This design was run with a modified .lib file in place of the original IHP SG13G2 PDK's. Gate delays, capacitances and power were changed (see the excerpt below), so these are not the results of the original IHP SG13G2. The PDK's .lef, .gds and wire RC files are unchanged.

==> src/rtl/pc_unit.sv <==
// rtl/pc_unit.sv - instruction-fetch program counter with redirect priority and circular return-address stack
module pc_unit #(
    parameter int                    WORDSIZE   = 64,
    parameter int                    STEP       = 4,
    parameter logic [WORDSIZE-1:0]   RESET_ADDR = '0,
    parameter int                    ALIGN_BITS = 2,
    parameter int                    RAS_DEPTH  = 4
) (
    input  logic                          clk,
    input  logic                          rst,
    input  logic                          stall,
    input  logic                          trap,
    input  logic [WORDSIZE-1:0]           trap_vector,
    input  logic                          jump,
    input  logic [WORDSIZE-1:0]           jump_target,
    input  logic                          branch_taken,
    input  logic [WORDSIZE-1:0]           branch_offset,
    input  logic                          ras_push,
    input  logic                          ras_pop,
    output logic [WORDSIZE-1:0]           addr,
    output logic [WORDSIZE-1:0]           addr_prev,
    output logic                          redirect,
    output logic                          misaligned,
    output logic                          ras_underflow,
    output logic [$clog2(RAS_DEPTH):0]    ras_count
);

    localparam int PW = $clog2(RAS_DEPTH);
    localparam int CW = PW + 1;
    localparam logic [WORDSIZE-1:0] ONE        = 1;
    localparam logic [WORDSIZE-1:0] ALIGN_MASK = (ONE << ALIGN_BITS) - ONE;

    logic [WORDSIZE-1:0] addr_q, addr_d;
    logic [WORDSIZE-1:0] addr_prev_q;
    logic                redirect_q, redirect_d;
    logic                misaligned_q, misaligned_d;
    logic                underflow_q, underflow_d;
    logic [CW-1:0]       count_q, count_d;
    logic [PW-1:0]       top_q, top_d;
    logic [WORDSIZE-1:0] ras_q [RAS_DEPTH];

    logic                ras_we;
    logic [PW-1:0]       ras_widx;
    logic [WORDSIZE-1:0] seq_addr;
    logic                pop_ok;
    logic                cand_valid;
    logic [WORDSIZE-1:0] cand;

    assign seq_addr = addr_q + WORDSIZE'(STEP);
    assign pop_ok   = ras_pop && (count_q != '0);

    // Next-state for the PC, the flag pulses and the stack pointer/count
    always_comb begin
        addr_d       = addr_q;
        redirect_d   = 1'b0;
        misaligned_d = 1'b0;
        underflow_d  = 1'b0;
        count_d      = count_q;
        top_d        = top_q;
        ras_we       = 1'b0;
        ras_widx     = top_q;
        cand_valid   = 1'b0;
        cand         = seq_addr;

        // The stack advances whenever fetch is not stalled, even if a trap takes the PC
        if (!stall) begin
            if (ras_pop && count_q == '0) begin
                underflow_d = 1'b1;
            end
            if (ras_push && pop_ok) begin
                // Return consumed and a new one pushed: replace top in place
                ras_we   = 1'b1;
                ras_widx = top_q;
            end else if (ras_push) begin
                // When full, top+1 lands on the oldest entry and overwrites it
                ras_we   = 1'b1;
                ras_widx = top_q + PW'(1);
                top_d    = top_q + PW'(1);
                if (count_q != CW'(RAS_DEPTH)) begin
                    count_d = count_q + CW'(1);
                end
            end else if (pop_ok) begin
                top_d   = top_q - PW'(1);
                count_d = count_q - CW'(1);
            end
        end

        if (trap) begin
            addr_d     = trap_vector & ~ALIGN_MASK;
            redirect_d = 1'b1;
        end else if (!stall) begin
            if (jump) begin
                cand_valid = 1'b1;
                cand       = jump_target;
            end else if (branch_taken) begin
                cand_valid = 1'b1;
                cand       = addr_q + branch_offset;
            end else if (pop_ok) begin
                cand_valid = 1'b1;
                cand       = ras_q[top_q];
            end

            if (!cand_valid) begin
                addr_d = seq_addr;
            end else if ((cand & ALIGN_MASK) != '0) begin
                misaligned_d = 1'b1;
            end else begin
                addr_d     = cand;
                redirect_d = 1'b1;
            end
        end
    end

    // PC, history, flags and stack bookkeeping registers
    always_ff @(posedge clk) begin
        if (rst) begin
            addr_q       <= RESET_ADDR;
            addr_prev_q  <= RESET_ADDR;
            redirect_q   <= 1'b0;
            misaligned_q <= 1'b0;
            underflow_q  <= 1'b0;
            count_q      <= '0;
            top_q        <= '0;
        end else begin
            addr_q       <= addr_d;
            addr_prev_q  <= addr_q;
            redirect_q   <= redirect_d;
            misaligned_q <= misaligned_d;
            underflow_q  <= underflow_d;
            count_q      <= count_d;
            top_q        <= top_d;
        end
    end

    // Stack storage; contents are meaningless until counted valid, so no reset
    always_ff @(posedge clk) begin
        if (!rst && ras_we) begin
            ras_q[ras_widx] <= seq_addr;
        end
    end

    assign addr          = addr_q;
    assign addr_prev     = addr_prev_q;
    assign redirect      = redirect_q;
    assign misaligned    = misaligned_q;
    assign ras_underflow = underflow_q;
    assign ras_count     = count_q;

endmodule

==> config.mk <==
export PLATFORM = ihp-sg13g2
export DESIGN_NAME = pc_unit
export DESIGN_NICKNAME = d
export VERILOG_FILES = /design/src/rtl/pc_unit.sv
export SDC_FILE = /design/constraint.sdc
export NUM_CORES = 1
export LEC_CHECK = 0
export BUFFER_PORTS_ARGS = -buffer_cell sg13g2_buf_2
export CAP_MARGIN = 15
export CORE_UTILIZATION = 55
export DETAILED_ROUTE_END_ITERATION = 7
export LIB_FILES = /design/modified/sg13g2_stdcell_typ_1p20V_25C.lib
export PLACE_DENSITY = 0.89
export SLEW_MARGIN = 15
export SYNTH_ARGS = -nofsm -noshare
export SYNTH_HDL_FRONTEND = slang
export SYNTH_SLANG_ARGS = --single-unit
==> constraint.sdc <==
create_clock -name clk -period 6.05 [get_ports clk]
set_input_delay 0.3025 -clock clk [delete_from_list [all_inputs] [get_ports clk]]
set_output_delay 0.3025 -clock clk [all_outputs]
set_load 0.01 [all_outputs]
==> ihp-sg13g2_excerpts/config.mk <==
# Some lines of ihp-sg13g2/config.mk
# A value set with ?= is a default, which the design's own settings replace.
export DONT_USE_CELLS += \
sg13g2_lgcp_1 \
sg13g2_sighold \
sg13g2_slgcp_1 \
sg13g2_dfrbp_2
export CORE_MARGIN ?= 17.5
export PLACE_DENSITY ?= 0.65
export MIN_ROUTING_LAYER    ?= Metal2
export MAX_ROUTING_LAYER    ?= Metal5
==> ihp-sg13g2_excerpts/tech.lef <==
# Some lines of ihp-sg13g2/lef/sg13g2_tech.lef
LAYER Metal2
  TYPE ROUTING ;
  DIRECTION VERTICAL ;
  PITCH 0.48 ;
  WIDTH 0.20 ;
END Metal2
LAYER Metal3
  TYPE ROUTING ;
  DIRECTION HORIZONTAL ;
  PITCH 0.42 ;
  WIDTH 0.20 ;
END Metal3
LAYER Metal4
  TYPE ROUTING ;
  DIRECTION VERTICAL ;
  PITCH 0.48 ;
  WIDTH 0.20 ;
END Metal4
LAYER Metal5
  TYPE ROUTING ;
  DIRECTION HORIZONTAL ;
  PITCH 0.42 ;
  WIDTH 0.20 ;
END Metal5
# Some lines of ihp-sg13g2/lef/sg13g2_stdcell.lef
SITE CoreSite
  CLASS CORE ;
  SIZE 0.48 BY 3.78 ;
END CoreSite
==> ihp-sg13g2_excerpts/setRC.tcl <==
# Some lines of ihp-sg13g2/setRC.tcl
# kohm/um and pF/um, for estimates until the routed wires are extracted.
set_layer_rc -layer Metal2 -resistance 2.53519E-03 -capacitance 1.69121E-04
set_layer_rc -layer Metal3 -resistance 1.54329E-03 -capacitance 1.82832E-04
set_layer_rc -layer Metal4 -resistance 6.31424E-04 -capacitance 1.66454E-04
set_layer_rc -layer Metal5 -resistance 6.84051E-04 -capacitance 8.57431E-05
set_wire_rc -signal -resistance 2.07259E-03 -capacitance 1.73072E-04
set_wire_rc -clock -resistance 2.48603E-03 -capacitance 1.44812E-04
==> ihp-sg13g2_excerpts/modified/cells.lib <==
/* modified .lib: these are not the original PDK's values */
/* An excerpt, not the whole library; the values are the modified ones that the flow read. It holds,
   for a selection of cell families, the type with the most total area after synthesis of the first
   run. Some cells of the worst setup path after synthesis of the first run are included. Some of
   that path's arcs have their delay table, with only the index points near the path's slews and
   loads. Of an arc's conditions, only those that set its delay on the path are kept. The other
   tables are samples, cut to their first index points. Other cells, attributes and tables are
   omitted. */
/* /design/modified/sg13g2_stdcell_typ_1p20V_25C.lib (modified) */
library (sg13g2_stdcell_typ_1p20V_25C) {
  delay_model : table_lookup;
  capacitive_load_unit (1,pf);
  leakage_power_unit : "1pW";
  time_unit : "1ns";
  voltage_unit : "1V";
  input_threshold_pct_fall : 50;
  input_threshold_pct_rise : 50;
  nom_voltage : 1.2;
  output_threshold_pct_fall : 50;
  output_threshold_pct_rise : 50;
  slew_lower_threshold_pct_fall : 20;
  slew_lower_threshold_pct_rise : 20;
  slew_upper_threshold_pct_fall : 80;
  slew_upper_threshold_pct_rise : 80;
  power_lut_template (POWER_7x7ds1) {
    variable_1 : input_transition_time;
    variable_2 : total_output_net_capacitance;
  }
  lu_table_template (TIMING_DELAY_7x7ds1) {
    variable_1 : input_net_transition;
    variable_2 : total_output_net_capacitance;
  }
  power_lut_template (passive_POWER_7x1ds1) {
    variable_1 : input_transition_time;
  }
  cell (sg13g2_a21o_1) {
    area : 12.7008;
    pin (X) {
      direction : "output";
      function : "((A1*A2)+B1)";
      max_capacitance : 0.3;
      timing () {
        related_pin : "A2";
        timing_sense : positive_unate;
        timing_type : combinational;
        when : "!B1";
        cell_fall (TIMING_DELAY_7x7ds1) {
          index_1 ("0.0186, 0.0966");
          index_2 ("0.001, 0.0234");
          values ( \
            "0.0985419, 0.161732", \
            "0.129168, 0.193003" \
          );
        }
      }
    }
    pin (A1) {
      direction : "input";
      capacitance : 0.00209254;
    }
    pin (A2) {
      direction : "input";
      capacitance : 0.00216165;
    }
    pin (B1) {
      direction : "input";
      capacitance : 0.00202636;
    }
  }
  cell (sg13g2_a21oi_1) {
    area : 9.072;
    cell_leakage_power : 77.8444;
    pin (Y) {
      direction : "output";
      function : "!((A1*A2)+B1)";
      max_capacitance : 0.3;
      internal_power () {
        related_pin : "B1";
        rise_power (POWER_7x7ds1) {
          index_1 ("0.0186, 0.0966");
          index_2 ("0.001, 0.0234, 0.039");
          values ( \
            "0.00244731, 0.00293559, 0.00289055", \
            "0.00238244, 0.00266401, 0.00271643" \
          );
        }
      }
    }
    pin (A1) {
      direction : "input";
      capacitance : 0.00232072;
    }
    pin (A2) {
      direction : "input";
      capacitance : 0.00234811;
    }
    pin (B1) {
      direction : "input";
      capacitance : 0.00221628;
    }
  }
  cell (sg13g2_and2_1) {
    area : 9.072;
    cell_leakage_power : 111.464;
    pin (X) {
      direction : "output";
      function : "(A*B)";
      max_capacitance : 0.3;
    }
    pin (A) {
      direction : "input";
      capacitance : 0.00233916;
    }
    pin (B) {
      direction : "input";
      capacitance : 0.00233323;
    }
  }
  cell (sg13g2_and4_1) {
    area : 14.5152;
    pin (X) {
      direction : "output";
      function : "(A*B*C*D)";
      max_capacitance : 0.3;
      timing () {
        related_pin : "C";
        timing_sense : positive_unate;
        timing_type : combinational;
        cell_rise (TIMING_DELAY_7x7ds1) {
          index_1 ("0.0186, 0.0966, 0.174, 0.3294");
          index_2 ("0.001, 0.0234");
          values ( \
            "0.103115, 0.166358", \
            "0.124629, 0.188092", \
            "0.141026, 0.205362", \
            "0.166844, 0.233579" \
          );
        }
      }
    }
    pin (A) {
      direction : "input";
      capacitance : 0.00218019;
    }
    pin (B) {
      direction : "input";
      capacitance : 0.00229613;
    }
    pin (C) {
      direction : "input";
      capacitance : 0.00229189;
    }
    pin (D) {
      direction : "input";
      capacitance : 0.00229922;
    }
  }
  cell (sg13g2_buf_1) {
    area : 7.2576;
    cell_leakage_power : 88.2536;
    pin (X) {
      direction : "output";
      function : "A";
      max_capacitance : 0.3;
    }
    pin (A) {
      direction : "input";
      capacitance : 0.00176544;
    }
  }
  cell (sg13g2_buf_8) {
    area : 23.5872;
    pin (X) {
      direction : "output";
      function : "A";
      max_capacitance : 2.4;
      timing () {
        related_pin : "A";
        timing_sense : positive_unate;
        timing_type : combinational;
        cell_rise (TIMING_DELAY_7x7ds1) {
          index_1 ("0.0186, 0.0966, 0.174");
          index_2 ("0.001, 0.1872");
          values ( \
            "0.069838, 0.160889", \
            "0.117098, 0.209619", \
            "0.147845, 0.24282" \
          );
        }
      }
    }
    pin (A) {
      direction : "input";
      capacitance : 0.00668131;
    }
  }
  cell (sg13g2_dfrbpq_1) {
    area : 48.9888;
    cell_leakage_power : 316.52;
    pin (Q) {
      direction : "output";
      function : "IQ";
      max_capacitance : 0.3;
      timing () {
        related_pin : "CLK";
        timing_sense : non_unate;
        timing_type : rising_edge;
        cell_rise (TIMING_DELAY_7x7ds1) {
          index_1 ("0.0186, 0.0966");
          index_2 ("0.001, 0.0234");
          values ( \
            "0.19539, 0.276945", \
            "0.242354, 0.324627" \
          );
        }
      }
    }
    pin (CLK) {
      direction : "input";
      capacitance : 0.0026312;
      internal_power () {
        rise_power (passive_POWER_7x1ds1) {
          index_1 ("0.0186, 0.0966, 0.174");
          values ( \
            "0.0135876, 0.0131124, 0.0131449" \
          );
        }
      }
    }
    pin (D) {
      direction : "input";
      capacitance : 0.00134864;
    }
    pin (RESET_B) {
      direction : "input";
      capacitance : 0.00483233;
    }
    ff (IQ,IQN) {
      clear : "RESET_B'";
      clocked_on : "CLK";
      next_state : "D";
    }
  }
  cell (sg13g2_inv_1) {
    area : 5.4432;
    cell_leakage_power : 28.9815;
    pin (Y) {
      direction : "output";
      function : "!(A)";
      max_capacitance : 0.3;
      timing () {
        related_pin : "A";
        timing_sense : negative_unate;
        timing_type : combinational;
        cell_rise (TIMING_DELAY_7x7ds1) {
          index_1 ("0.0186, 0.0966, 0.174");
          index_2 ("0.001, 0.0234");
          values ( \
            "0.0205647, 0.0848969", \
            "0.0398334, 0.127379", \
            "0.0494593, 0.16103" \
          );
        }
      }
    }
    pin (A) {
      direction : "input";
      capacitance : 0.00301082;
    }
  }
  cell (sg13g2_mux4_1) {
    area : 38.1024;
    cell_leakage_power : 367.33;
    pin (X) {
      direction : "output";
      function : "(A0*(!S0*!S1))+(A1*(S0*!S1))+(A2*(!S0*S1))+(A3*(S0*S1))";
      max_capacitance : 0.3;
      timing () {
        related_pin : "A0";
        timing_sense : positive_unate;
        timing_type : combinational;
        cell_rise (TIMING_DELAY_7x7ds1) {
          index_1 ("0.0186, 0.0966");
          index_2 ("0.001, 0.0234, 0.039");
          values ( \
            "0.131993, 0.208488, 0.251656", \
            "0.163628, 0.240252, 0.283437" \
          );
        }
      }
    }
    pin (A0) {
      direction : "input";
      capacitance : 0.00303282;
    }
    pin (A1) {
      direction : "input";
      capacitance : 0.00300812;
    }
    pin (A2) {
      direction : "input";
      capacitance : 0.00303134;
    }
    pin (A3) {
      direction : "input";
      capacitance : 0.00309866;
    }
    pin (S0) {
      direction : "input";
      capacitance : 0.00899117;
    }
    pin (S1) {
      direction : "input";
      capacitance : 0.00546967;
    }
  }
  cell (sg13g2_nand2_1) {
    area : 7.2576;
    cell_leakage_power : 42.2477;
    pin (Y) {
      direction : "output";
      function : "!(A*B)";
      max_capacitance : 0.3;
    }
    pin (A) {
      direction : "input";
      capacitance : 0.00291479;
    }
    pin (B) {
      direction : "input";
      capacitance : 0.0030079;
    }
  }
  cell (sg13g2_nand3_1) {
    area : 9.072;
    pin (Y) {
      direction : "output";
      function : "!(A*B*C)";
      max_capacitance : 0.3;
      timing () {
        related_pin : "C";
        timing_sense : negative_unate;
        timing_type : combinational;
        cell_fall (TIMING_DELAY_7x7ds1) {
          index_1 ("0.0186, 0.0966, 0.174");
          index_2 ("0.001, 0.0234, 0.039");
          values ( \
            "0.0480069, 0.161711, 0.239772", \
            "0.06963, 0.187961, 0.26644", \
            "0.0839068, 0.210154, 0.289667" \
          );
        }
      }
    }
    pin (A) {
      direction : "input";
      capacitance : 0.00290857;
    }
    pin (B) {
      direction : "input";
      capacitance : 0.00303958;
    }
    pin (C) {
      direction : "input";
      capacitance : 0.00300896;
    }
  }
  cell (sg13g2_nor2_1) {
    area : 7.2576;
    cell_leakage_power : 35.6571;
    pin (Y) {
      direction : "output";
      function : "!(A+B)";
      max_capacitance : 0.3;
      internal_power () {
        related_pin : "B";
        rise_power (POWER_7x7ds1) {
          index_1 ("0.0186, 0.0966, 0.174");
          index_2 ("0.001, 0.0234");
          values ( \
            "0.00169615, 0.0020134", \
            "0.00163281, 0.00182107", \
            "0.00174982, 0.00180427" \
          );
        }
      }
    }
    pin (A) {
      direction : "input";
      capacitance : 0.00285824;
    }
    pin (B) {
      direction : "input";
      capacitance : 0.00274392;
    }
  }
  cell (sg13g2_nor4_2) {
    area : 21.7728;
    pin (Y) {
      direction : "output";
      function : "!(A+B+C+D)";
      max_capacitance : 0.6;
      timing () {
        related_pin : "D";
        timing_sense : negative_unate;
        timing_type : combinational;
        cell_rise (TIMING_DELAY_7x7ds1) {
          index_1 ("0.0186, 0.0966");
          index_2 ("0.001, 0.0468, 0.078");
          values ( \
            "0.078455, 0.428292, 0.661027", \
            "0.109037, 0.460569, 0.694205" \
          );
        }
      }
    }
    pin (A) {
      direction : "input";
      capacitance : 0.00541335;
    }
    pin (B) {
      direction : "input";
      capacitance : 0.00537413;
    }
    pin (C) {
      direction : "input";
      capacitance : 0.00533174;
    }
    pin (D) {
      direction : "input";
      capacitance : 0.00520193;
    }
  }
  cell (sg13g2_o21ai_1) {
    area : 9.072;
    cell_leakage_power : 98.7792;
    pin (Y) {
      direction : "output";
      function : "!((A1+A2)*B1)";
      max_capacitance : 0.3;
      timing () {
        related_pin : "B1";
        timing_sense : negative_unate;
        timing_type : combinational;
        when : "(!A1 * A2)";
        cell_rise (TIMING_DELAY_7x7ds1) {
          index_1 ("0.0186, 0.0966, 0.174");
          index_2 ("0.001, 0.0234, 0.039");
          values ( \
            "0.0319778, 0.126713, 0.190504", \
            "0.0609902, 0.179652, 0.244831", \
            "0.076265, 0.223809, 0.294326" \
          );
        }
      }
    }
    pin (A1) {
      direction : "input";
      capacitance : 0.00259609;
    }
    pin (A2) {
      direction : "input";
      capacitance : 0.00257226;
    }
    pin (B1) {
      direction : "input";
      capacitance : 0.00247142;
    }
  }
  cell (sg13g2_or2_1) {
    area : 9.072;
    cell_leakage_power : 59.7454;
    pin (X) {
      direction : "output";
      function : "(A+B)";
      max_capacitance : 0.3;
      timing () {
        related_pin : "A";
        timing_sense : positive_unate;
        timing_type : combinational;
        cell_rise (TIMING_DELAY_7x7ds1) {
          index_1 ("0.0186, 0.0966");
          index_2 ("0.001, 0.0234, 0.039");
          values ( \
            "0.0569304, 0.123564, 0.167432", \
            "0.0944657, 0.161628, 0.205549" \
          );
        }
      }
    }
    pin (A) {
      direction : "input";
      capacitance : 0.00180219;
    }
    pin (B) {
      direction : "input";
      capacitance : 0.0016769;
    }
  }
  cell (sg13g2_tiehi) {
    area : 7.2576;
    cell_leakage_power : 28.4524;
    pin (L_HI) {
      direction : "output";
      function : "1";
    }
  }
  cell (sg13g2_xnor2_1) {
    area : 14.5152;
    cell_leakage_power : 109.07;
    pin (Y) {
      direction : "output";
      function : "!(A^B)";
      max_capacitance : 0.3;
      timing () {
        related_pin : "B";
        timing_sense : positive_unate;
        timing_type : combinational;
        when : "A";
        cell_fall (TIMING_DELAY_7x7ds1) {
          index_1 ("0.0186, 0.0966");
          index_2 ("0.001, 0.0234");
          values ( \
            "0.0546743, 0.124024", \
            "0.0790081, 0.150192" \
          );
        }
      }
    }
    pin (A) {
      direction : "input";
      capacitance : 0.00567801;
    }
    pin (B) {
      direction : "input";
      capacitance : 0.00513919;
    }
  }
}
(results with the modified .lib)
# == After elaboration in Yosys (flattened, before gate mapping) ==
# Memories as Yosys holds them, arrays and structs flattened. A register that Yosys moved wholly into a read port is not among the register bits.
# Cells that the tools add are included.
# word_totals
ff_bits,136
ramBits,256
out_inout_bits,134
memories,1
# memory_table
memory,depth,word_bits,rd,rd_clocked_by_memory_dff,wr,line,rtl
ras_q,4,64,1,1,1,40,logic [WORDSIZE-1:0] ras_q [RAS_DEPTH];
# classes
add_sub_neg,6
eq_ne,5
n_mux,35
bitwise_logic,3
reduce_logical,16
# op_table
op,n
$mux 64,9
$add 64x3->64 const B,1
$add 64x64->64,1
$reduce_bool 64->1,1
$mux 1,16
$mux 2,7
$mux 3,3
$ne 3x3->1 const B,2
$logic_and 1x1->1,4
$ne 2x1->1 const B,2
$reduce_and 2->1,2
$reduce_and 4->1,1
$reduce_or 2->1,2
$reduce_or 4->1,1
$add 3x1->3 const B,1
$logic_not 3->1,1
$not 1->1,3
$reduce_and 3->1,1
$reduce_bool 3->1,1
$sub 3x1->3 const B,1
$add 2x1->2 const B,1
$ne 2x2->1 const B,1
$reduce_bool 2->1,1
$sub 2x1->2 const B,1
$logic_not 1->1,1

# == Logic depth before layout (Yosys ltp) ==
# Gate-level depths: netlist of the first run.
# logic_depth
depth_word,12
depth_mapped,21
ltp_nobuf,14

# == Least setup slack after synthesis of the first run ==
# Ideal clock, no wire load.
# synth_timing
kind,register -> register
start,register addr_q[5] (netlist: addr[5])
end,register addr_q[63] (netlist: addr[63])
setup_ps,164
t_arrival_ps,2707
required_ps,5886
path_slack_ps,3179
stages_incl_launch_ff,22
path_buffers,7
path_cell_list,dfrbpq_1 -> buf_8 -> nand4_1 -> buf_4 -> nor4_2 -> nand4_1 -> buf_4 -> nor4_2 -> and4_1 -> buf_8 -> nand4_1 -> buf_4 -> nor4_2 -> buf_8 -> and4_1 -> buf_8 -> nand3_1 -> xnor2_1 -> o21ai_1 -> nand3_1 -> a21o_1 -> o21ai_1
# synth_via
elab_chain_cells,10
# synth_lines
element,line,rtl
start: declaration,33,"logic [WORDSIZE-1:0] addr_q, addr_d;"
start signal: assignment,125,addr_q <= addr_d;
$add 64x3->64,49,assign seq_addr = addr_q + WORDSIZE'(STEP);
$mux 64,98,end else if (pop_ok) begin
$mux 64,95,end else if (branch_taken) begin
$mux 64,92,if (jump) begin
$mux 64,91,end else if (!stall) begin
$mux 64,88,if (trap) begin
$mux 64,105,end else if ((cand & ALIGN_MASK) != '0) begin
$mux 64 (*),103,if (!cand_valid) begin
$mux 64 (*),91,
$mux 64 (*),88,
# Every way passes the cells marked *; elsewhere a longest branch is shown, timed or not. The select of a mux whose other input is x is not followed.
# A chain may end at the register's enable or synchronous reset.

# == Worst setup path in the final report of the first run ==
# layout_timing
start,register addr_q[4] (netlist: addr[4])
end,register addr_q[44] (netlist: addr[44])
# Same word-level chain as after synthesis.

# == The excerpt's cells in the synthesized netlist of the first run ==
# synth_cell_usage
cell_type,n,area_um2
dfrbpq_1,394,19301.6
a21oi_1,338,3066.3
nor2_1,404,2932.1
o21ai_1,274,2485.7
mux4_1,64,2438.6
buf_1,299,2170.0
xnor2_1,120,1741.8
nand2_1,230,1669.2
a21o_1,47,596.9
nand3_1,39,353.8
inv_1,64,348.4
or2_1,38,344.7
and2_1,37,335.7
and4_1,12,174.2
buf_8,7,165.1
nor4_2,3,65.3
tiehi,1,7.3
other types (16),445,5203.0
total,2816,43399.7

# == Worst setup path after synthesis of the first run, arc by arc ==
# Ideal clock, no wire load.
# synth_launch
kind,register -> register
launch_clock_arrival_ns,0.0000
# synth_path_arcs
cell_type,pins,edge_in_out,in_slew_ns,fanout,output_load_pF,cell_delay_ns,t_out_ns
dfrbpq_1,CLK -> Q,rise -> rise,0.0000,2,0.0168,0.2416,0.2416
buf_8,A -> X,rise -> rise,0.0972,6,0.0201,0.1268,0.3684
nand4_1,D -> Y,rise -> fall,0.0340,1,0.0028,0.0858,0.4542
buf_4,A -> X,fall -> fall,0.0607,4,0.0158,0.1162,0.5704
nor4_2,C -> Y,fall -> rise,0.0356,4,0.0146,0.2247,0.7950
nand4_1,D -> Y,rise -> fall,0.2308,1,0.0028,0.1270,0.9220
buf_4,A -> X,fall -> fall,0.0690,7,0.0245,0.1289,1.0509
nor4_2,C -> Y,fall -> rise,0.0438,3,0.0099,0.1922,1.2431
and4_1,C -> X,rise -> rise,0.1891,1,0.0068,0.1602,1.4034
buf_8,A -> X,rise -> rise,0.0423,4,0.0138,0.0905,1.4938
nand4_1,C -> Y,rise -> fall,0.0270,1,0.0028,0.0807,1.5745
buf_4,A -> X,fall -> fall,0.0677,7,0.0209,0.1250,1.6994
nor4_2,D -> Y,fall -> rise,0.0405,1,0.0068,0.1314,1.8308
buf_8,A -> X,rise -> rise,0.1545,7,0.0230,0.1513,1.9821
and4_1,C -> X,rise -> rise,0.0392,1,0.0068,0.1252,2.1072
buf_8,A -> X,rise -> rise,0.0420,3,0.0114,0.0891,2.1964
nand3_1,C -> Y,rise -> fall,0.0256,1,0.0051,0.0709,2.2673
xnor2_1,B -> Y,fall -> fall,0.0670,5,0.0118,0.1037,2.3710
o21ai_1,A2 -> Y,fall -> rise,0.0687,1,0.0031,0.1132,2.4842
nand3_1,C -> Y,rise -> fall,0.0912,1,0.0021,0.0741,2.5583
a21o_1,A2 -> X,fall -> fall,0.0435,1,0.0024,0.1123,2.6706
o21ai_1,B1 -> Y,fall -> rise,0.0267,1,0.0013,0.0365,2.7070
# synth_path_end
t_arrival_ns,2.7070
required_ns,5.8857
path_slack_ns,3.1787

(results with the modified .lib)
==> impl_metrics.py, run 1 <==
metrics = {
    "clock_tree": {
        "cts_resized": 0,
        "clock_path_buffers": 3,
        "htreeDepth": 3,
        "post-cts-setup-buffers": 0,
        "root_buffer": "buf_16",
        "clk_latency_ns": 0.35,
        "postCtsHoldBufs": 0,
        "cts_tree": "built",
        "clk_pin_slew_worst_paths_ns": 0.03,
        "clock-sinks": 394,
        "cts_buffers": 59,
    },
    "cells_and_area": {
        "antennaDiodeCount": 0,
        "fin_area_um2": 51500,
        "nets": 3721,
        "area_delta_synth_final_pct": 18.6,
        "drive_above_1_share_pct": 11.4,
    },
    "floorplanning": {
        "io-pin-count": 334,
        "die_area_um2": 99800,
        "dieWidth_um": 316,
        "core-area_um2": 77400,
        "nWellTaps": 0,
        "die_h_um": 316,
        "rows": 73,
        "initial_core_util_pct": 56.1,
    },
    "logic_synthesis": {
        "synthSimpleGateAreaFrac_pct": 18.4,
        "synth.avg_cell_area_um2": 15.4,
        "synth_compound_area_share_pct": 17.3,
        "ys_top_cells_by_area": "dfrbpq_1 (44%), a21oi_1 (7.1%), nor2_1 (6.8%), o21ai_1 (5.7%), mux4_1 (5.6%)",
        "synth_cells": 2816,
        "synth_comb_area_leader": "simple AND/OR/NAND/NOR gates",
        "synth_ff_type": "dfrbpq_1",
        "synthMuxAreaShare_pct": 6.71,
        "synth_top_cell_area_share_pct": 44.5,
        "yosysTopAreaCell": "dfrbpq_1",
        "syn_area_um2": 43400,
        "synth.ff_latch_count": 394,
        "yosysWarnings": 1,
        "synth_xor_area_share_pct": 6.12,
        "synth_cell_type_count": 33,
        "seq_area_frac_synth_pct": 44.5,
    },
    "sta": {
        "worst-slew-pin-transition_ns": 0.839,
        "hold_violations": 0,
        "finalSetupViolCount": 0,
        "drv_slew": 0,
        "skew_ns": 0.0136,
        "fmax_ghz": 0.241,
        "period_minus_slack_ns": 4.15,
        "fin_setup_tns_ns": 0,
        "holdWs_ns": 0.169,
        "drv_fanout": 0,
        "fin_crit_sh_pct": 68.6,
        "max_slew_margin_pct": 66.5,
        "rsz0062_at_grt": "no",
    },
    "setup_path": {
        "crit_path_max_incr_delay_ns": 0.67,
        "crit_chain": "nand4_1 -> nor4_2 -> nand4_1 -> nor4_2 -> and4_1 -> nand4_1 -> nor2_1 -> xnor2_1 -> nand2_1 -> o21ai_1 -> nor2_1 -> a21oi_1 -> a21o_1 -> o21ai_1",
        "crit_type": "reg2reg",
        "critPathMaxFanout": 8,
        "start_kind": "register",
        "slowest_stage": "nor2_1",
        "cp_data_arrival_time_ns": 4.32,
        "ff2ff_setup_slack_ns": 1.90,
        "crit_required_ns": 6.23,
        "cpMostUsedCell": "nand4_1",
        "end_kind": "register",
    },
    "global_routing": {
        "antenna_found_initial": 0,
        "grt.overflow.total": 0,
        "grt_max_degree": 9,
        "grt_pass1_wl_um": 169000,
        "first_global_vias": 22400,
        "grt_usage_pct": 14.6,
    },
    "detailed_routing": {
        "drcViolationCount": 0,
        "drt_wl_total_um": 115000,
        "routed_via_density": 6.63,
        "wl_per_cell_um": 32.7,
        "drt_iter0_drc": 2182,
        "first_pass_iters": 5,
        "via_count": 23400,
        "ant_nets": 0,
    },
    "power": {
        "max-vdd-ir-drop_v": 0.00204,
        "pwr_density_cell_nw_per_um2": 166,
        "leakage_nw": 1080,
        "p_total_w": 0.00854,
    },
    "placement": {
        "placed_area_um2": 48500,
        "place_congestion": 0.542,
        "dp_hpwl_um": 87200,
        "io_buffers": 331,
    },
    "run": {
        "maxCapViolations": 0,
    },
    "hold_path": {
        "hp-class": "in2reg",
    },
    "run_status": {
        "status": "completed",
    },
}
==> cell families (layout without fill, tap and decap cells) <==
group	count (synthesis)	in the layout
and+or+nand+nor	973	973
AOI/OAI and AO/OA	771	771
buffers and inverters	404	721
DFF	394	394
xor gates and xnor gates	183	183
muxes	90	90
other	1	394
==> cell type report <==
type / count / area (µm²)
sequential: 394 / 19300
tie: 394 / 2860
timing repair buffer: 591 / 4890
clock buffer: 66 / 2990
inverter: 64 / 348
multi-input combinational: 2017 / 21100
fill: 3527 / 25900
==> final timing paths <==
kind / startpoint / to / cells past startpoint
max: addr[4] / addr[44] / 14
min reg2reg: ras_q[3][6] / ras_q[3][6] / 2
min: ras_pop / ras_underflow / 2
max reg2reg: addr[4] / addr[44] / 14
==> synth_stat cells, types with 3 or more instances <==
library cell,count
a22oi_1,67
o21ai_1,274
buf_8,7
nand3b_1,6
a21oi_1,338
buf_4,6
buf_1,299
or3_1,10
nor4_2,3
nand2b_1,18
or2_1,38
mux2_1,26
inv_1,64
nor2_1,404
nor4_1,15
buf_2,28
nand2_1,230
nand3_1,39
xor2_1,63
mux4_1,64
nor3_1,49
a221oi_1,44
nor2b_1,77
dfrbpq_1,394
nand4_1,18
and3_1,11
xnor2_1,120
a21o_1,47
or4_1,6
and2_1,37
and4_1,12
==> critical path, delay by kind of cell, from the launching register on <==
family | cells | cell delay (ns)
AO/OA/AOI/OAI | 4 | 0.37
XOR/XNOR | 1 | 0.36
flip-flops | 1 | 0.35
AND/OR/NAND/NOR | 9 | 2.87
==> report_power, final <==
part	switching (W)	internal, W	total (W)
sequential	0.000219	0.00516	0.00538
combinational	0.000644	0.000466	0.00111
clock	0.000747	0.00131	0.00206
==> metal layers <==
metal / part of all wire, % / GRT usage (%) / routed length [µm]
Metal2: 46 / 35.7 / 53300
Metal5: 0.23 / 0 / 268
Metal4: 11 / 2.07 / 12600
Metal3: 43 / 22.2 / 49100
==> registers in the layout (all words and copies together) (netlist names), named ones only <==
name / count
ras_count: 3
misaligned: 1
top_q: 2
redirect: 1
ras_underflow: 1
ras_q: 256
addr: 64
addr_prev: 64
==> metrics by stage <==
step / worst slack [ns] / utilization, % / std cells
3_3_place_gp: 2.18 / 62.7 / 3460
3_5_place_dp: 2.09 / 62.7 / 3460
4_1_cts: 2.02 / 66.5 / 3526
6_report: 1.90 / 66.5 / 3526
2_1_floorplan: 3.18 / - / 3209
5_1_grt: 1.62 / 66.5 / 3526
==> cells in the final DEF, fill, tap and decap left out, drive strengths merged, types with 12 or more instances in the layout <==
master  netlist  final
o21ai       274    274
nand3        39     39
nor2b        77     77
xnor2       120    120
nor2        404    404
mux2         26     26
mux4         64     64
a221oi       44     44
buf         340    657
tiehi         1    394
a22oi        67     67
a21o         47     47
nor4         18     18
nor3         49     49
dfrbpq      394    394
nand2b       18     18
xor2         63     63
and2         37     37
and4         12     12
or2          38     38
inv          64     64
a21oi       339    339
nand4        18     18
nand2       230    230
Power figures use the tool's default switching activity.
==> run 2, diff against run 1 <==
Settings changed: ABC_AREA from default to 1.
Clock period 6.05 ns to 4 ns, I/O delays scaled along.
(results with the modified .lib)
==> run 2 against run 1 <==
Compared with the run above: first-iteration DRC count shrank 2.3%; flip-flop and latch count unchanged; die area is 0.38% higher; critical path type unchanged; critical endpoint is now addr[10].
==> impl_metrics.py, run 2 <==
metrics = {
    "sta": {
        "max_slew_margin_pct": 76.1,
        "skew_ns": 0.0187,
        "drv_slew": 0,
        "period_minus_slack_ns": 3.99,
        "fmax_ghz": 0.250,
        "fin_crit_sh_pct": 99.9,
        "hold_violations": 0,
        "drv_fanout": 0,
        "finalSetupViolCount": 0,
        "fin_ws_ns": 0.00546,
        "worst-slew-pin-transition_ns": 0.599,
    },
    "cells_and_area": {
        "final_cell_mix": "nand2_1 (587), inv_1 (474), o21ai_1 (446)",
        "top_register": "ras_q",
        "area_delta_synth_final_pct": 20.7,
        "num-fill-cells": 3781,
        "drive_above_1_share_pct": 10.3,
        "largest_reg_flops": 256,
        "seq_area_um2": 19300,
        "antennaDiodeCount": 0,
        "nets": 4338,
        "multi_input_area_um2": 19700,
        "layout_commonest_cell": "nand2_1",
    },
    "detailed_routing": {
        "via_count": 24700,
        "drt_wl_total_um": 105000,
        "top_layer": "Metal5",
        "ant_nets": 0,
        "metal2_length_um": 52800,
        "first_pass_iters": 5,
        "routed_via_density": 5.97,
        "wl_per_cell_um": 25.4,
        "drt_iter0_drc": 2132,
        "dr_wl_metal3_um": 42100,
        "wl_metal4_um": 10300,
        "drcViolationCount": 0,
    },
    "logic_synthesis": {
        "seq_area_frac_synth_pct": 44.3,
        "synth_cells": 3310,
        "synth_cell_type_count": 34,
        "yosysWarnings": 1,
        "synth.ff_latch_count": 394,
        "synthTopCellsByCount": "nand2_1 (588), inv_1 (474), o21ai_1 (446)",
        "synth_ff_type": "dfrbpq_1",
        "synth_top_cell_area_share_pct": 44.3,
        "synth.most_common_cell": "nand2_1",
        "syn_area_um2": 43600,
        "ys_top_cells_by_area": "dfrbpq_1 (44%), nand2_1 (9.8%), o21ai_1 (9.3%), a21oi_1 (7.9%), inv_1 (5.9%)",
        "yosysTopAreaCell": "dfrbpq_1",
        "synth.avg_cell_area_um2": 13.2,
    },
    "floorplanning": {
        "dieWidth_um": 317,
        "rows": 74,
        "initial_core_util_pct": 55.5,
        "io-pin-count": 334,
        "die_area_um2": 100000,
        "core-area_um2": 78500,
        "nWellTaps": 0,
        "die_h_um": 317,
    },
    "clock_tree": {
        "root_buffer": "buf_16",
        "cts_buffers": 59,
        "htreeDepth": 3,
        "clock-sinks": 394,
        "clk_pin_slew_worst_paths_ns": 0.03,
        "clock_path_buffers": 3,
        "clk_latency_ns": 0.36,
        "cts_tree": "built",
    },
    "global_routing": {
        "first_global_vias": 23000,
        "grt_pass1_wl_um": 158000,
        "antenna_found_initial": 0,
        "grt_usage_pct": 13.2,
        "grt.overflow.total": 0,
        "grt_max_degree": 9,
    },
    "power": {
        "p_total_w": 0.0128,
        "max-vdd-ir-drop_v": 0.00677,
        "pwr_density_cell_nw_per_um2": 243,
        "leakage_nw": 1070,
    },
    "setup_path": {
        "crit_required_ns": 4.19,
        "end_kind": "register",
        "crit_type": "reg2reg",
        "slowest_stage": "dfrbpq_2",
        "reg2reg_depth": 40,
        "cpMostUsedCell": "buf_1",
        "start_kind": "register",
        "critPathMaxFanout": 5,
        "cp_data_arrival_time_ns": 4.19,
        "crit_path_max_incr_delay_ns": 0.27,
    },
    "placement": {
        "place_congestion": 0.544,
        "io_buffers": 331,
        "place_ws_ns": -0.0316,
        "dp_hpwl_um": 82500,
    },
    "hold_path": {
        "whs_path_depth": 3,
        "hp-class": "in2reg",
    },
    "run": {
        "maxCapViolations": 0,
    },
    "run_status": {
        "status": "completed",
    },
}
-- run 2: stage by stage --
step                utilization [%]  instances  hold slack [ns]  instance area, µm²  setup TNS, ns
floorplan                         -       3703            0.307               46400              0
global placement               62.6       4021            0.318               49200              0
detailed placement             62.6       4021            0.329               49200        -0.0451
CTS                            66.4       4089          0.00237               52200              0
global route                   67.0       4143          0.00118               52600          -1.07
finish                         67.0       4143           0.0447               52600              0
-- run 2: path summary, 6_finish.rpt --
check                              start             to  slack, ns
worst min register to register  addr[35]  addr_prev[35]       0.34
worst max register to register   addr[2]       addr[10]      0.005
worst min-delay path             ras_pop  ras_underflow       0.04
worst max-delay path             addr[2]       addr[10]      0.005
-- run 2: cell type report --
cell class              count  share of cell area (%)
flip-flops and latches    394                    36.7
tie cells                 394                    5.44
inverters                 480                    5.02
repair buffers            626                    9.79
multi-input cells        2183                    37.4
clock buffers              66                    5.69
-- run 2: repair_timing --
item                       in CTS  in global routing
setup endpoints to repair       7                 62
gates resized for setup         0                  5
pin swaps                       0                 13
setup buffers                   2                 54
hold buffers                    0                  0
-- run 2: per-layer routing --
| metal | vias up | global-route usage (%) |
|---|---|---|
| Metal4 | 10 | 1.42 |
| Metal2 | 11100 | 33.9 |
| Metal1 | 12200 | - |
| Metal3 | 1428 | 19.2 |
| Metal5 | - | 0 |
-- run 2: cells by family (layout without fill, tap and decap cells) --
family | count (synthesis) | after routing | synth area share [%]
other | 1 | 394 | 0.0167
multiplexers | 71 | 71 | 2.96
XOR/XNOR | 68 | 68 | 2.26
AND/OR/NAND/NOR | 1167 | 1167 | 21.2
AO/OA/AOI/OAI | 877 | 877 | 18.6
buffers and inverters | 732 | 1172 | 10.6
flip-flops | 394 | 394 | 44.3
-- run 2: power by group --
part | total [W] | internal (W) | switching [W]
combinational | 0.00165 | 0.000668 | 0.000978
clock | 0.00311 | 0.00198 | 0.00113
sequential | 0.00803 | 0.00778 | 0.000250
total | 0.0128 | 0.0104 | 0.00236
-- run 2: critical path: cells and delay by family (launching register included) --
kind / cells / cell delay, ns
buffers and inverters: 28 / 2.40
flip-flops: 1 / 0.27
AND/OR/NAND/NOR: 9 / 0.80
XOR/XNOR: 1 / 0.19
AO/OA/AOI/OAI: 2 / 0.15
==> run 3, diff against run 2 <==
Settings changed: ABC_AREA 1 to default.
(results with the modified .lib)
==> run 3 against run 2 <==
Compared with the run above: combinational power about the same; wire length is 6.1% higher; sequential share of layout area rose by 0.74 points; cell count decreased by 15%; via count down 5.9%; setup slack improved by 0.33 ns; critical endpoint is now addr[63]; power grew 0.40%; largest power group unchanged; global-route usage increased by 0.88 points; utilization decreased by 0.32 points; highest routed layer unchanged; clock-buffer cell count is the same.
==> impl_metrics.py, run 3 (synthesis gave the netlist of run 1 again) <==
metrics = {
    "run_status": {
        "status": "completed",
    },
    "detailed_routing": {
        "drcViolationCount": 0,
        "routed_via_density": 6.58,
        "ant_nets": 0,
        "first_pass_iters": 7,
        "drt_iter0_drc": 2079,
        "wl_per_cell_um": 31.5,
        "via_count": 23300,
        "drt_wl_total_um": 112000,
    },
    "global_routing": {
        "grt_max_degree": 9,
        "grt_pass1_wl_um": 164000,
        "grt.overflow.total": 0,
        "antenna_found_initial": 0,
        "first_global_vias": 22100,
        "grt_usage_pct": 14.1,
    },
    "cells_and_area": {
        "largest_reg_flops": 256,
        "final_util_pct": 66.6,
        "final_cell_mix": "nor2_1 (404), dfrbpq_1 (394), tiehi (394)",
        "layout_commonest_cell": "nor2_1",
        "fin_area_um2": 51600,
        "area_delta_synth_final_pct": 18.8,
        "num-fill-cells": 3501,
        "antennaDiodeCount": 0,
        "top_register": "ras_q",
        "nets": 3733,
        "drive_above_1_share_pct": 11.4,
    },
    "setup_path": {
        "critPathMaxFanout": 6,
        "cpMostUsedCell": "o21ai_1",
        "path_buf_inv": 0,
        "crit_required_ns": 4.17,
        "cp_data_arrival_time_ns": 3.84,
        "end_kind": "register",
        "r2r-end": "addr[63]",
        "worstReg2RegStart": "addr[0]",
        "start_kind": "register",
        "ff2ff_setup_slack_ns": 0.33,
        "crit_start": "addr[0]",
        "crit_path_max_incr_delay_ns": 0.49,
        "crit_chain": "nand2_1 -> o21ai_1 -> a21oi_1 -> or4_1 -> a21oi_1 -> a221oi_1 -> a221oi_1 -> a21oi_1 -> a21o_1 -> o21ai_1 -> o21ai_1 -> and4_1 -> mux2_1 -> o21ai_1",
        "crit_type": "reg2reg",
        "cp.depth": 14,
        "critPathTopFamily": "compound AO/OA/AOI/OAI gates",
        "crit_path_end": "addr[63]",
        "reg2reg_depth": 14,
        "slowest_stage": "a221oi_1",
    },
    "floorplanning": {
        "dieWidth_um": 316,
        "nWellTaps": 0,
        "die_area_um2": 99800,
        "core-area_um2": 77400,
        "die_h_um": 316,
        "initial_core_util_pct": 56.1,
        "rows": 73,
        "io-pin-count": 334,
    },
    "placement": {
        "dp_hpwl_um": 86800,
        "place_congestion": 0.581,
        "placed_area_um2": 48600,
        "io_buffers": 331,
    },
    "sta": {
        "hold_violations": 0,
        "fin_setup_tns_ns": 0,
        "drv_slew": 0,
        "period_minus_slack_ns": 3.67,
        "skew_ns": 0.0141,
        "finalSetupViolCount": 0,
        "worst-slew-pin-transition_ns": 0.638,
        "rsz0062_at_grt": "no",
        "max_slew_margin_pct": 74.5,
        "fmax_ghz": 0.273,
        "holdWs_ns": 0.0837,
        "fin_crit_sh_pct": 91.7,
        "drv_fanout": 0,
    },
    "clock_tree": {
        "root_buffer": "buf_16",
        "htreeDepth": 3,
        "clk_latency_ns": 0.35,
        "clock_path_buffers": 3,
        "post-cts-setup-buffers": 0,
        "cts_tree": "built",
        "cts_resized": 0,
        "clock-sinks": 394,
        "postCtsHoldBufs": 0,
        "clk_pin_slew_worst_paths_ns": 0.03,
        "cts_buffers": 59,
    },
    "power": {
        "leakage_nw": 1090,
        "pwr_density_cell_nw_per_um2": 249,
        "max-vdd-ir-drop_v": 0.00495,
    },
    "hold_path": {
        "hp-class": "in2reg",
        "holdCritStartpoint": "ras_pop",
    },
    "run": {
        "maxCapViolations": 0,
    },
}
## run 3: how the worst min path moves through the flow
stage / slack, ns / endpoint / depth (start not counted)
2_1_floorplan: 0.31 / ras_q[3][10] / 2
3_3_place_gp: 0.32 / ras_q[3][47] / 2
3_5_place_dp: 0.33 / ras_q[3][10] / 2
4_1_cts: 0.04 / ras_underflow / 2
5_1_grt: 0.03 / ras_underflow / 2
6_report: 0.08 / ras_underflow / 2
## run 3: layout make-up
| type | count | area (µm²) | share of cell area (%) |
|---|---|---|---|
| multi-input combinational | 2017 | 21100 | 40.9 |
| timing repair buffer | 603 | 4980 | 9.66 |
| clock buffer | 66 | 2990 | 5.81 |
| tie | 394 | 2860 | 5.55 |
| sequential | 394 | 19300 | 37.4 |
| inverter | 64 | 348 | 0.676 |
## run 3: layer usage
layer   GRT usage [%]  wire length [µm]
Metal5         0.0625               381
Metal4           2.05             11400
Metal3           21.5             47600
Metal2           34.2             52300
## run 3: stage by stage
step                worst slack, ns  std cells  total power (W)
finish                        0.333       3538           0.0128
global route                 0.0134       3538           0.0132
CTS                           0.405       3538           0.0128
detailed placement            0.414       3472          0.00970
global placement              0.560       3472          0.00960
floorplan                      1.13       3209          0.00916
## run 3: power breakdown
| group | switching (W) | internal (W) |
|---|---|---|
| Combinational | 0.000935 | 0.000706 |
| Clock | 0.00111 | 0.00198 |
| Sequential | 0.000310 | 0.00780 |
